$ cat config.mk
export PLATFORM = ihp-sg13g2
export DESIGN_NAME = circuit_sweep_ctrl
export DESIGN_NICKNAME = d
export VERILOG_FILES = /design/src/rtl/circuit_sweep_ctrl.sv
export SDC_FILE = /design/constraint.sdc
export NUM_CORES = 1
export LEC_CHECK = 0
export BUFFER_PORTS_ARGS = -buffer_cell sg13g2_buf_2
export CAP_MARGIN = 20
export CORE_ASPECT_RATIO = 1.2
export CORE_MARGIN = 20
export CORE_UTILIZATION = 52
export CTS_BUF_LIST = sg13g2_buf_16
export DETAILED_ROUTE_END_ITERATION = 16
export PLACE_DENSITY = 0.77
export RECOVER_POWER = 100
export SKIP_CTS_REPAIR_TIMING = 1
export SLEW_MARGIN = 5
export SYNTH_ARGS = -nofsm -noshare
export SYNTH_HDL_FRONTEND = slang
export SYNTH_SLANG_ARGS = --single-unit
$ cat constraint.sdc
create_clock -name clk -period 1.24 [get_ports clk]
set_clock_uncertainty 0.15 [all_clocks]
set_input_delay 0.062 -clock clk [delete_from_list [all_inputs] [get_ports clk]]
set_output_delay 0.062 -clock clk [all_outputs]
set_load 0.05 [all_outputs]
$ cat src/rtl/circuit_sweep_ctrl.sv
// Exhaustive-range sweep controller for a 7-input combinational circuit:
// drives each vector for a settle cycle, samples y, and accumulates a count and MISR signature.
module circuit_sweep_ctrl (
   input  logic       clk,
   input  logic       rst,
   input  logic       start,
   input  logic       abort,
   input  logic [6:0] first_vec,
   input  logic [6:0] last_vec,
   input  logic       y_in,
   output logic [6:0] vec_out,
   output logic       busy,
   output logic       done,
   output logic [7:0] ones_cnt,
   output logic [7:0] sig
);

   typedef enum logic [1:0] {
      ST_IDLE   = 2'd0,
      ST_APPLY  = 2'd1,
      ST_SAMPLE = 2'd2,
      ST_DONE   = 2'd3
   } state_t;

   // Feedback taps of the signature register: bits 7, 5, 4 and 3
   localparam logic [7:0] MISR_TAPS = 8'hB8;

   state_t     state_reg;
   state_t     state_next;
   logic [6:0] vec_reg;
   logic [6:0] vec_next;
   logic [6:0] last_reg;
   logic [6:0] last_next;
   logic [7:0] ones_reg;
   logic [7:0] ones_next;
   logic [7:0] sig_reg;
   logic [7:0] sig_next;
   logic [7:0] misr_value;
   logic       accept;
   logic       take_sample;
   logic       at_last;

   // ------------------------------------------------------------------
   // State register
   // ------------------------------------------------------------------
   always_ff @(posedge clk) begin
      if (rst) begin
         state_reg <= ST_IDLE;
         vec_reg   <= 7'd0;
         last_reg  <= 7'd0;
         ones_reg  <= 8'd0;
         sig_reg   <= 8'd0;
      end else begin
         state_reg <= state_next;
         vec_reg   <= vec_next;
         last_reg  <= last_next;
         ones_reg  <= ones_next;
         sig_reg   <= sig_next;
      end
   end

   // ------------------------------------------------------------------
   // Next-state logic
   // ------------------------------------------------------------------
   assign at_last = (vec_reg == last_reg);

   always_comb begin
      state_next = state_reg;
      case (state_reg)
         ST_IDLE: begin
            if (start && !abort) begin
               state_next = ST_APPLY;
            end
         end
         ST_APPLY: begin
            state_next = abort ? ST_IDLE : ST_SAMPLE;
         end
         ST_SAMPLE: begin
            if (abort) begin
               state_next = ST_IDLE;
            end else if (at_last) begin
               state_next = ST_DONE;
            end else begin
               state_next = ST_APPLY;
            end
         end
         ST_DONE: begin
            state_next = ST_IDLE;
         end
         default: begin
            state_next = ST_IDLE;
         end
      endcase
   end

   // ------------------------------------------------------------------
   // Datapath: vector register, bounds latch, counters
   // ------------------------------------------------------------------
   assign accept      = (state_reg == ST_IDLE) && start && !abort;
   assign take_sample = (state_reg == ST_SAMPLE) && !abort;

   assign misr_value[0] = (^(sig_reg & MISR_TAPS)) ^ y_in;
   generate
      for (genvar gi = 1; gi < 8; gi++) begin : g_misr_shift
         assign misr_value[gi] = sig_reg[gi-1];
      end
   endgenerate

   always_comb begin
      vec_next  = vec_reg;
      last_next = last_reg;
      ones_next = ones_reg;
      sig_next  = sig_reg;
      if (accept) begin
         vec_next  = first_vec;
         last_next = last_vec;
         ones_next = 8'd0;
         sig_next  = 8'd0;
      end else if (take_sample) begin
         ones_next = ones_reg + {7'd0, y_in};
         sig_next  = misr_value;
         // The 7-bit add wraps 127 -> 0 naturally for wrap-around sweeps
         if (!at_last) begin
            vec_next = vec_reg + 7'd1;
         end
      end
   end

   // ------------------------------------------------------------------
   // Output logic
   // ------------------------------------------------------------------
   always_comb begin
      busy    = 1'b0;
      done    = 1'b0;
      vec_out = 7'd0;
      case (state_reg)
         ST_APPLY, ST_SAMPLE: begin
            busy    = 1'b1;
            vec_out = vec_reg;
         end
         ST_DONE: begin
            done = 1'b1;
         end
         default: begin
            busy    = 1'b0;
         end
      endcase
   end

   assign ones_cnt = ones_reg;
   assign sig      = sig_reg;

endmodule

==> results of run 1 <==
cells in the mapped netlist:
master	n
a21o_1	1
a21oi_1	22
a21oi_2	1
a221oi_1	2
and2_1	14
and3_1	1
and4_1	1
buf_1	9
buf_2	4
dfrbpq_1	32
inv_1	2
mux2_1	1
nand2_1	37
nand2_2	2
nand2b_1	2
nand2b_2	1
nand3_1	5
nand3b_1	1
nand4_1	2
nor2_1	11
nor2_2	2
nor3_1	3
nor3_2	1
nor4_1	1
nor4_2	2
o21ai_1	7
or3_1	1
tiehi	1
xnor2_1	8
xor2_1	13
tightest hold or removal path, stage by stage:
cell,delay [ps]
buf_2,60
o21ai_1,90
a221oi_1,40
kinds of logic after synthesis:
logic type,count (synthesis),share of synthesized area
and+or+nand+nor,87,0.248
AOI/OAI and AO/OA,33,0.103
DFF,32,0.506
xor gates and xnor gates,21,0.0984
buffers and inverters,15,0.0363
muxes,1,0.00585
other,1,0.00234
metal layers:
metal	global-route usage	vias to the layer above	routed length [um]
Metal1	-	830	-
Metal2	0.181	651	3490
Metal3	0.0863	32	2420
Metal4	0	0	182
Metal5	0	-	0
path summary, 6_finish.rpt:
kind	start	end	slack (ps)	depth (start not counted)
max	last_reg[4]$_SDFFE_PP0P_	state_reg[1]$_SDFFE_PP0P_	40	6
min	first_vec[1]	vec_reg[1]$_SDFFE_PP0P_	-20	3
max reg2reg	last_reg[4]$_SDFFE_PP0P_	state_reg[1]$_SDFFE_PP0P_	40	6
min reg2reg	last_reg[6]$_SDFFE_PP0P_	last_reg[6]$_SDFFE_PP0P_	150	2
power groups by stage:
stage	sequential [uW]	clock [uW]	combinational, uW
final	1450	1450	200
after global placement	1460	0	161
after floorplan	1450	0	104
after detailed placement	1460	0	162
after global routing	1450	1500	218
after CTS	1450	1460	164
cells in the final DEF, fill, tap and decap left out, drive strengths merged, types with 4 or more instances in the layout:
master / netlist / routed
dlygate4sd3: 0 / 12
nand3: 5 / 5
xnor2: 8 / 8
nand2: 39 / 39
a21oi: 23 / 23
nor2: 13 / 13
dfrbpq: 32 / 32
o21ai: 7 / 7
xor2: 13 / 13
inv: 2 / 8
and2: 14 / 14
tiehi: 1 / 32
buf: 13 / 71
nor3: 4 / 4
through the flow:
| step | setup TNS [ps] | power (uW) |
|---|---|---|
| after floorplan | 0 | 1560 |
| after global placement | 0 | 1620 |
| after detailed placement | 0 | 1620 |
| after CTS | -172 | 3070 |
| after global routing | -51.6 | 3170 |
| final | 0 | 3090 |
area by class of cell:
| cell class | instances | area, um2 | area share |
|---|---|---|---|
| inverter | 2 | 10.9 | 0.00244 |
| sequential | 32 | 1580 | 0.354 |
| clock inverter | 6 | 32.7 | 0.00733 |
| tie | 32 | 232 | 0.0521 |
| multi-input combinational | 142 | 1420 | 0.319 |
| timing repair buffer | 74 | 771 | 0.173 |
| clock buffer | 9 | 408 | 0.0916 |
==> impl_metrics.yaml, run 1 <==
clock_network:
  cts_root_buf: "buf_16"
  cts_tree: "built"
  clock_path_buffers: 2
  clk_latency_ps: 160
  path_clk_slew_ps: 20
  cts-buffers-inserted: 9
  ctsHtreeMaxLevel: 3
  cts.sinks: 32
sta:
  drv_fanout: 0
  setup_violations: 0
  max_freq_ghz: 0.834
  layout_setup_ws_ps: 40.6
  fin_crit_sh: 0.967
  min_period_ps: 1200
  worst_pin_slew_ps: 235
  hold_violations: 2
  rsz0062_at_grt: "yes"
  slew_viol_final: 0
  timing.hold.ws_ps: -21.7
  slew_headroom: 0.906
critical_path:
  crit_family: "simple AND/OR/NAND/NOR gates"
  cp_num_buf_inv: 1
  cp_data_arrival_time_ps: 1090
  critPathLaunchType: "flop"
  path_cells: "xor2_1 > nor4_2 > buf_1 > nand2_2 > o21ai_1 > and2_1"
  end_kind: "flop"
  crit_slowest_cell: "nor4_2"
  crit_type: "flop to flop"
  critPathMaxFanout: 4
  slowest_delay_ps: 240
  required_ps: 1130
drt:
  num_vias: 1513
  drc: 0
  wl_per_cell_um: 20.5
  ant_nets: 0
  wl_um: 6090
  routed_via_density: 5.09
  initialDrtViolationCount: 77
  dr.pass1.iters: 4
global_routing:
  grt_pass1_vias: 1480
  grt_pass1_wl_um: 9480
  globalRouteOverflowTotal: 0
  grt_max_degree: 9
  antenna_found_initial: 0
  track_usage: 0.0637
power:
  ir_drop_uv: 10800
  power.density_nw_per_um2: 695
  clockPowerShare: 0.467
  combPwrFrac: 0.065
  swShare: 0.162
  internal_power_uw: 2590
  sequentialPowerShare: 0.468
  p_sw_uw: 501
  p_leak_uw: 0.104
floorplanning:
  die_w_um: 110
  dieHeight_um: 125
  start_util: 0.557
  rows: 21
  coreArea_um2: 5560
  io_pins: 44
  die_area_um2: 13800
  well_tap_count: 0
synth:
  synth_seq_area_share: 0.506
  synthTopCellsByArea: "dfrbpq_1 (51%), nand2_1 (8.7%), a21oi_1 (6.4%), xor2_1 (6.1%), and2_1 (4.1%)"
  synth_area_um2: 3100
  yosysUniqueCellTypes: 30
  ys_warn_count: 1
  synth_top_cell_by_area: "dfrbpq_1"
  yosys.area.top_type_share: 0.506
  synth_cells: 190
  synth.avg_cell_area_um2: 16.3
  ys_seq_elements: 32
placement:
  dp_cells: 269
  dp_slack_ps: 10.3
  hpwl_um: 4610
  io_buffer_count: 43
  gp_congestion: 0.513
  place_area_um2: 3760
cells_and_area:
  post-route-util: 0.801
  nFillCells: 236
  nets: 312
  diodes: 0
  stdcell_area_um2: 4450
  drive_gt1_frac: 0.195
  area_growth_pct: 43.7
  instances_no_fill: 297
run_status:
  outcome: "finished with violations"
  violations: "hold timing"
min_path:
  min_path_type: "primary input to flop"
flow_run:
  cap_viol_max_count: 0
Power figures use the tool's default switching activity.
==> run 2, diff against run 1 <==
--- a/config.mk
+++ b/config.mk
@@ -12,7 +12,7 @@
 export CORE_UTILIZATION = 52
 export CTS_BUF_LIST = sg13g2_buf_16
 export DETAILED_ROUTE_END_ITERATION = 16
-export PLACE_DENSITY = 0.77
+export PLACE_DENSITY = 0.8
 export RECOVER_POWER = 100
 export SKIP_CTS_REPAIR_TIMING = 1
 export SLEW_MARGIN = 5
==> impl_metrics.yaml, run 2 (synthesis results as in run 1) <==
critical_path:
  cp_data_arrival_time_ps: 1100
  r2r-end: "vec_reg[1]$_SDFFE_PP0P_"
  crit_type: "flop to flop"
  regToRegSetupSlack_ps: 2
  required_ps: 1100
  path_cells: "xor2_1 > nor4_2 > a21oi_2 > buf_1 > a221oi_1"
  worstRegToRegCells: 5
  critPathMaxFanout: 6
  end_kind: "flop"
  slowest_delay_ps: 240
  critPathLaunchType: "flop"
  crit_slowest_cell: "nor4_2"
  r2r_start: "vec_reg[6]$_SDFFE_PP0P_"
power:
  swShare: 0.162
  combPwrFrac: 0.062
  p_sw_uw: 499
  ir_drop_uv: 6180
  p_leak_uw: 0.104
  sequentialPowerShare: 0.470
  clockPowerShare: 0.469
  power.density_nw_per_um2: 702
  internal_power_uw: 2590
  power_uw: 3090
clock_network:
  cts_root_buf: "buf_16"
  clk_latency_ps: 160
  path_clk_slew_ps: 20
  cts-buffers-inserted: 9
  cts.sinks: 32
  ctsHtreeMaxLevel: 3
  clock_path_buffers: 2
  cts_tree: "built"
cells_and_area:
  post-route-util: 0.791
  area_growth_pct: 41.9
  layout_common_cells: "nand2_1 (35), buf_1 (35), tiehi (32), buf_2 (27), dfrbpq_1 (26)"
  drive_gt1_frac: 0.181
  nFillCells: 246
  nets: 313
  diodes: 0
  instances_no_fill: 299
global_routing:
  grt_max_degree: 9
  grt_pass1_wl_um: 9220
  globalRouteOverflowTotal: 0
  antenna_found_initial: 0
  track_usage: 0.0618
  grt_pass1_vias: 1473
floorplanning:
  io_pins: 44
  die_area_um2: 13800
  dieHeight_um: 125
  well_tap_count: 0
  rows: 21
  start_util: 0.557
  coreArea_um2: 5560
  die_w_um: 110
sta:
  fin_crit_sh: 0.998
  worst_pin_slew_ps: 234
  drv_fanout: 0
  totalNegativeSetupSlack_ps: 0
  slew_viol_final: 0
  hold_violations: 1
  rsz0062_at_grt: "yes"
  slew_headroom: 0.907
  min_period_ps: 1240
  timing.hold.ws_ps: -8.08
  max_freq_ghz: 0.808
  setup_violations: 0
flow_run:
  cap_viol_max_count: 0
placement:
  hpwl_um: 4690
  gp_congestion: 0.502
  dp_cells: 266
  io_buffer_count: 43
drt:
  num_vias: 1527
  wl_um: 6330
  ant_nets: 0
  drc: 0
  routed_via_density: 5.11
  initialDrtViolationCount: 67
  dr.pass1.iters: 4
  wl_per_cell_um: 21.2
min_path:
  whs_path_depth: 3
  worstHoldStart: "first_vec[1]"
  min_path_type: "primary input to flop"
  worstHoldEndpoint: "vec_reg[1]$_SDFFE_PP0P_"
run_status:
  outcome: "finished with violations"
  violations: "hold timing"
-- run 2: worst max path at each step --
stage | from | end | depth (start not counted)
after floorplan | ones_cnt[2]$_SDFFE_PP0P_ | ones_cnt[7]$_SDFFE_PP0P_ | 5
after global placement | vec_reg[2]$_SDFFE_PP0P_ | vec_reg[2]$_SDFFE_PP0P_ | 5
after detailed placement | vec_reg[2]$_SDFFE_PP0P_ | vec_reg[2]$_SDFFE_PP0P_ | 5
after CTS | vec_reg[2]$_SDFFE_PP0P_ | vec_reg[2]$_SDFFE_PP0P_ | 5
after global routing | vec_reg[6]$_SDFFE_PP0P_ | vec_reg[2]$_SDFFE_PP0P_ | 5
final | vec_reg[6]$_SDFFE_PP0P_ | vec_reg[1]$_SDFFE_PP0P_ | 5
-- run 2: layout make-up --
| type | count | area [um2] | area share |
|---|---|---|---|
| clock buffers | 9 | 408 | 0.0928 |
| clock inverters | 7 | 38.1 | 0.00866 |
| inverters | 2 | 10.9 | 0.00248 |
| multi-input cells | 142 | 1420 | 0.323 |
| flip-flops and latches | 32 | 1580 | 0.359 |
| tie cells | 32 | 232 | 0.0528 |
| repair buffers | 75 | 709 | 0.161 |
-- run 2: layer usage --
metal   up-vias  GRT usage  wire [um]
Metal1      835          -          -
Metal2      653      0.173       3720
Metal3       37     0.0852       2390
Metal4        2   0.000696        201
Metal5        -          0         17
-- run 2: power groups by stage --
stage / Clock, uW / Sequential, uW / Combinational [uW]
after floorplan: 0 / 1450 / 104
after global placement: 0 / 1460 / 156
after detailed placement: 0 / 1460 / 158
after CTS: 1460 / 1450 / 160
after global routing: 1500 / 1450 / 208
final: 1450 / 1450 / 190
-- run 2: critical path: cells and delay by family, from the launching register on --
kind                   cells  cell delay [ps]
flip-flops                 1              190
XOR/XNOR                   1              110
AND/OR/NAND/NOR            1              240
AO/OA/AOI/OAI              2              300
buffers and inverters      1              110
-- run 2: through the flow --
stage | area, um2 | hold slack (ps) | setup WS (ps)
floorplan | 3330 | 10.7 | 37.3
global placement | 3730 | 82.2 | 40.1
detailed placement | 3730 | 83.1 | -20.6
CTS | 4180 | -85.8 | -37.0
global route | 4400 | 11.1 | -66.9
finish | 4400 | -8.08 | 2.33
==> run 3, diff against run 2 <==
--- a/config.mk
+++ b/config.mk
@@ -7,12 +7,14 @@
 export LEC_CHECK = 0
 export BUFFER_PORTS_ARGS = -buffer_cell sg13g2_buf_2
 export CAP_MARGIN = 20
+export CELL_PAD_IN_SITES_DETAIL_PLACEMENT = 2
+export CELL_PAD_IN_SITES_GLOBAL_PLACEMENT = 2
 export CORE_ASPECT_RATIO = 1.2
 export CORE_MARGIN = 20
-export CORE_UTILIZATION = 52
+export CORE_UTILIZATION = 37
 export CTS_BUF_LIST = sg13g2_buf_16
 export DETAILED_ROUTE_END_ITERATION = 16
-export PLACE_DENSITY = 0.8
+export PLACE_DENSITY = 0.86
 export RECOVER_POWER = 100
 export SKIP_CTS_REPAIR_TIMING = 1
 export SLEW_MARGIN = 5
==> constraint.sdc (replaced) <==
create_clock -name clk -period 1.47 [get_ports clk]
set_clock_uncertainty 0.15 [all_clocks]
set_input_delay 0.0735 -clock clk [delete_from_list [all_inputs] [get_ports clk]]
set_output_delay 0.0735 -clock clk [all_outputs]
set_load 0.05 [all_outputs]
==> impl_metrics.yaml, run 3 (synthesis results as in run 1) <==
clock_network:
  path_clk_slew_ps: 20
  ctsHtreeMaxLevel: 3
  cts_tree: "built"
  cts_root_buf: "buf_16"
  clock_path_buffers: 2
  cts-buffers-inserted: 9
  clk_latency_ps: 160
  cts.sinks: 32
floorplanning:
  coreArea_um2: 7850
  die_area_um2: 17300
  io_pins: 44
  rows: 25
  start_util: 0.395
  well_tap_count: 0
  die_w_um: 124
  dieHeight_um: 140
global_routing:
  grt_pass1_vias: 1526
  track_usage: 0.0571
  grt_max_degree: 9
  grt_pass1_wl_um: 10500
  antenna_found_initial: 0
  globalRouteOverflowTotal: 0
cells_and_area:
  multi_input_area_um2: 1400
  layout_common_cells: "nand2_1 (38), buf_1 (35), dfrbpq_1 (32), tiehi (32), a21oi_1 (23)"
  nets: 303
  diodes: 0
  final_common_cell: "nand2_1"
  nFillCells: 502
  post-route-util: 0.539
  regArea_um2: 1570
  area_growth_pct: 36.4
  drive_gt1_frac: 0.113
  instances_no_fill: 282
critical_path:
  end_kind: "flop"
  critPathMaxFanout: 6
  crit_slowest_cell: "a21oi_1"
  critPathLaunchType: "flop"
  cp_data_arrival_time_ps: 1250
  slowest_delay_ps: 250
  crit_type: "flop to flop"
  required_ps: 1350
  path_cells: "xor2_1 > nor4_2 > a21oi_1 > a21o_1 > o21ai_1"
drt:
  initialDrtViolationCount: 73
  wl_per_cell_um: 25.1
  wl_um: 7090
  routed_via_density: 5.17
  dr.pass1.iters: 4
  num_vias: 1457
  ant_nets: 0
  drc: 0
placement:
  hpwl_um: 5460
  gp_congestion: 0.524
  dp_cells: 261
  io_buffer_count: 43
power:
  swShare: 0.159
  clockPowerShare: 0.465
  power_uw: 2570
  internal_power_uw: 2160
  power.density_nw_per_um2: 608
  sequentialPowerShare: 0.476
  p_leak_uw: 0.242
  ir_drop_uv: 7200
  p_sw_uw: 409
  combPwrFrac: 0.059
sta:
  drv_fanout: 0
  hold_violations: 1
  totalNegativeSetupSlack_ps: 0
  min_period_ps: 1370
  max_freq_ghz: 0.728
  rsz0062_at_grt: "no"
  worst_pin_slew_ps: 286
  setup_violations: 0
  fin_crit_sh: 0.934
  slew_headroom: 0.886
  timing.hold.ws_ps: -8.83
  slew_viol_final: 0
run_status:
  outcome: "finished with violations"
  violations: "hold timing"
flow_run:
  cap_viol_max_count: 0
min_path:
  min_path_type: "primary input to flop"
-- run 3: changes by cell type in the layout (fill, tap and decap cells not counted), sizes merged --
cell	before	now
buf	72	62
inv	9	2
-- run 3: worst paths after layout --
kind / start / to / slack (ps) / cells after the start
min reg2reg: sig[1]$_SDFFE_PP0P_ / sig[2]$_SDFFE_PP0P_ / 150 / 2
max: vec_reg[0]$_SDFFE_PP0P_ / vec_reg[3]$_SDFFE_PP0P_ / 100 / 5
min: first_vec[1] / vec_reg[1]$_SDFFE_PP0P_ / -9 / 3
max reg2reg: vec_reg[0]$_SDFFE_PP0P_ / vec_reg[3]$_SDFFE_PP0P_ / 100 / 5
-- run 3: worst max-delay path, delay by kind of cell, from the launching register on --
kind | cells | cell delay [ps]
AO/OA/AOI/OAI | 3 | 520
flip-flops | 1 | 230
AND/OR/NAND/NOR | 1 | 210
XOR/XNOR | 1 | 140
-- run 3: power groups by stage --
stage	clock network, uW	registers, uW	logic, uW
2_1_floorplan	0	1230	87.6
4_1_cts	1220	1220	135
6_report	1200	1220	151
5_1_grt	1250	1220	168
3_3_place_gp	0	1230	130
3_5_place_dp	0	1230	134
-- run 3: cell type report --
| class | count | share of cell area |
|---|---|---|
| Tie cell | 32 | 0.0549 |
| Inverter | 2 | 0.00258 |
| Timing Repair Buffer | 65 | 0.145 |
| Clock buffer | 9 | 0.0966 |
| Sequential cell | 32 | 0.371 |
| Multi-Input combinational cell | 142 | 0.330 |
-- run 3: through the flow --
stage	setup WS [ps]	hold WS, ps	instance area [um2]
floorplan	171	22.2	3320
global placement	198	93.5	3690
global route	36.4	-0.223	4230
finish	96.8	-8.83	4230
detailed placement	193	99.8	3690
CTS	176	-76.4	4100
-- run 3: routing by layer --
layer / wire (um) / up-vias / share of wire / global-route usage
Metal5: 0 / - / 0 / 0
Metal2: 4390 / 648 / 0.62 / 0.159
Metal3: 2690 / 0 / 0.38 / 0.0799
Metal4: 0 / 0 / 0 / 0
Metal1: - / 809 / - / -
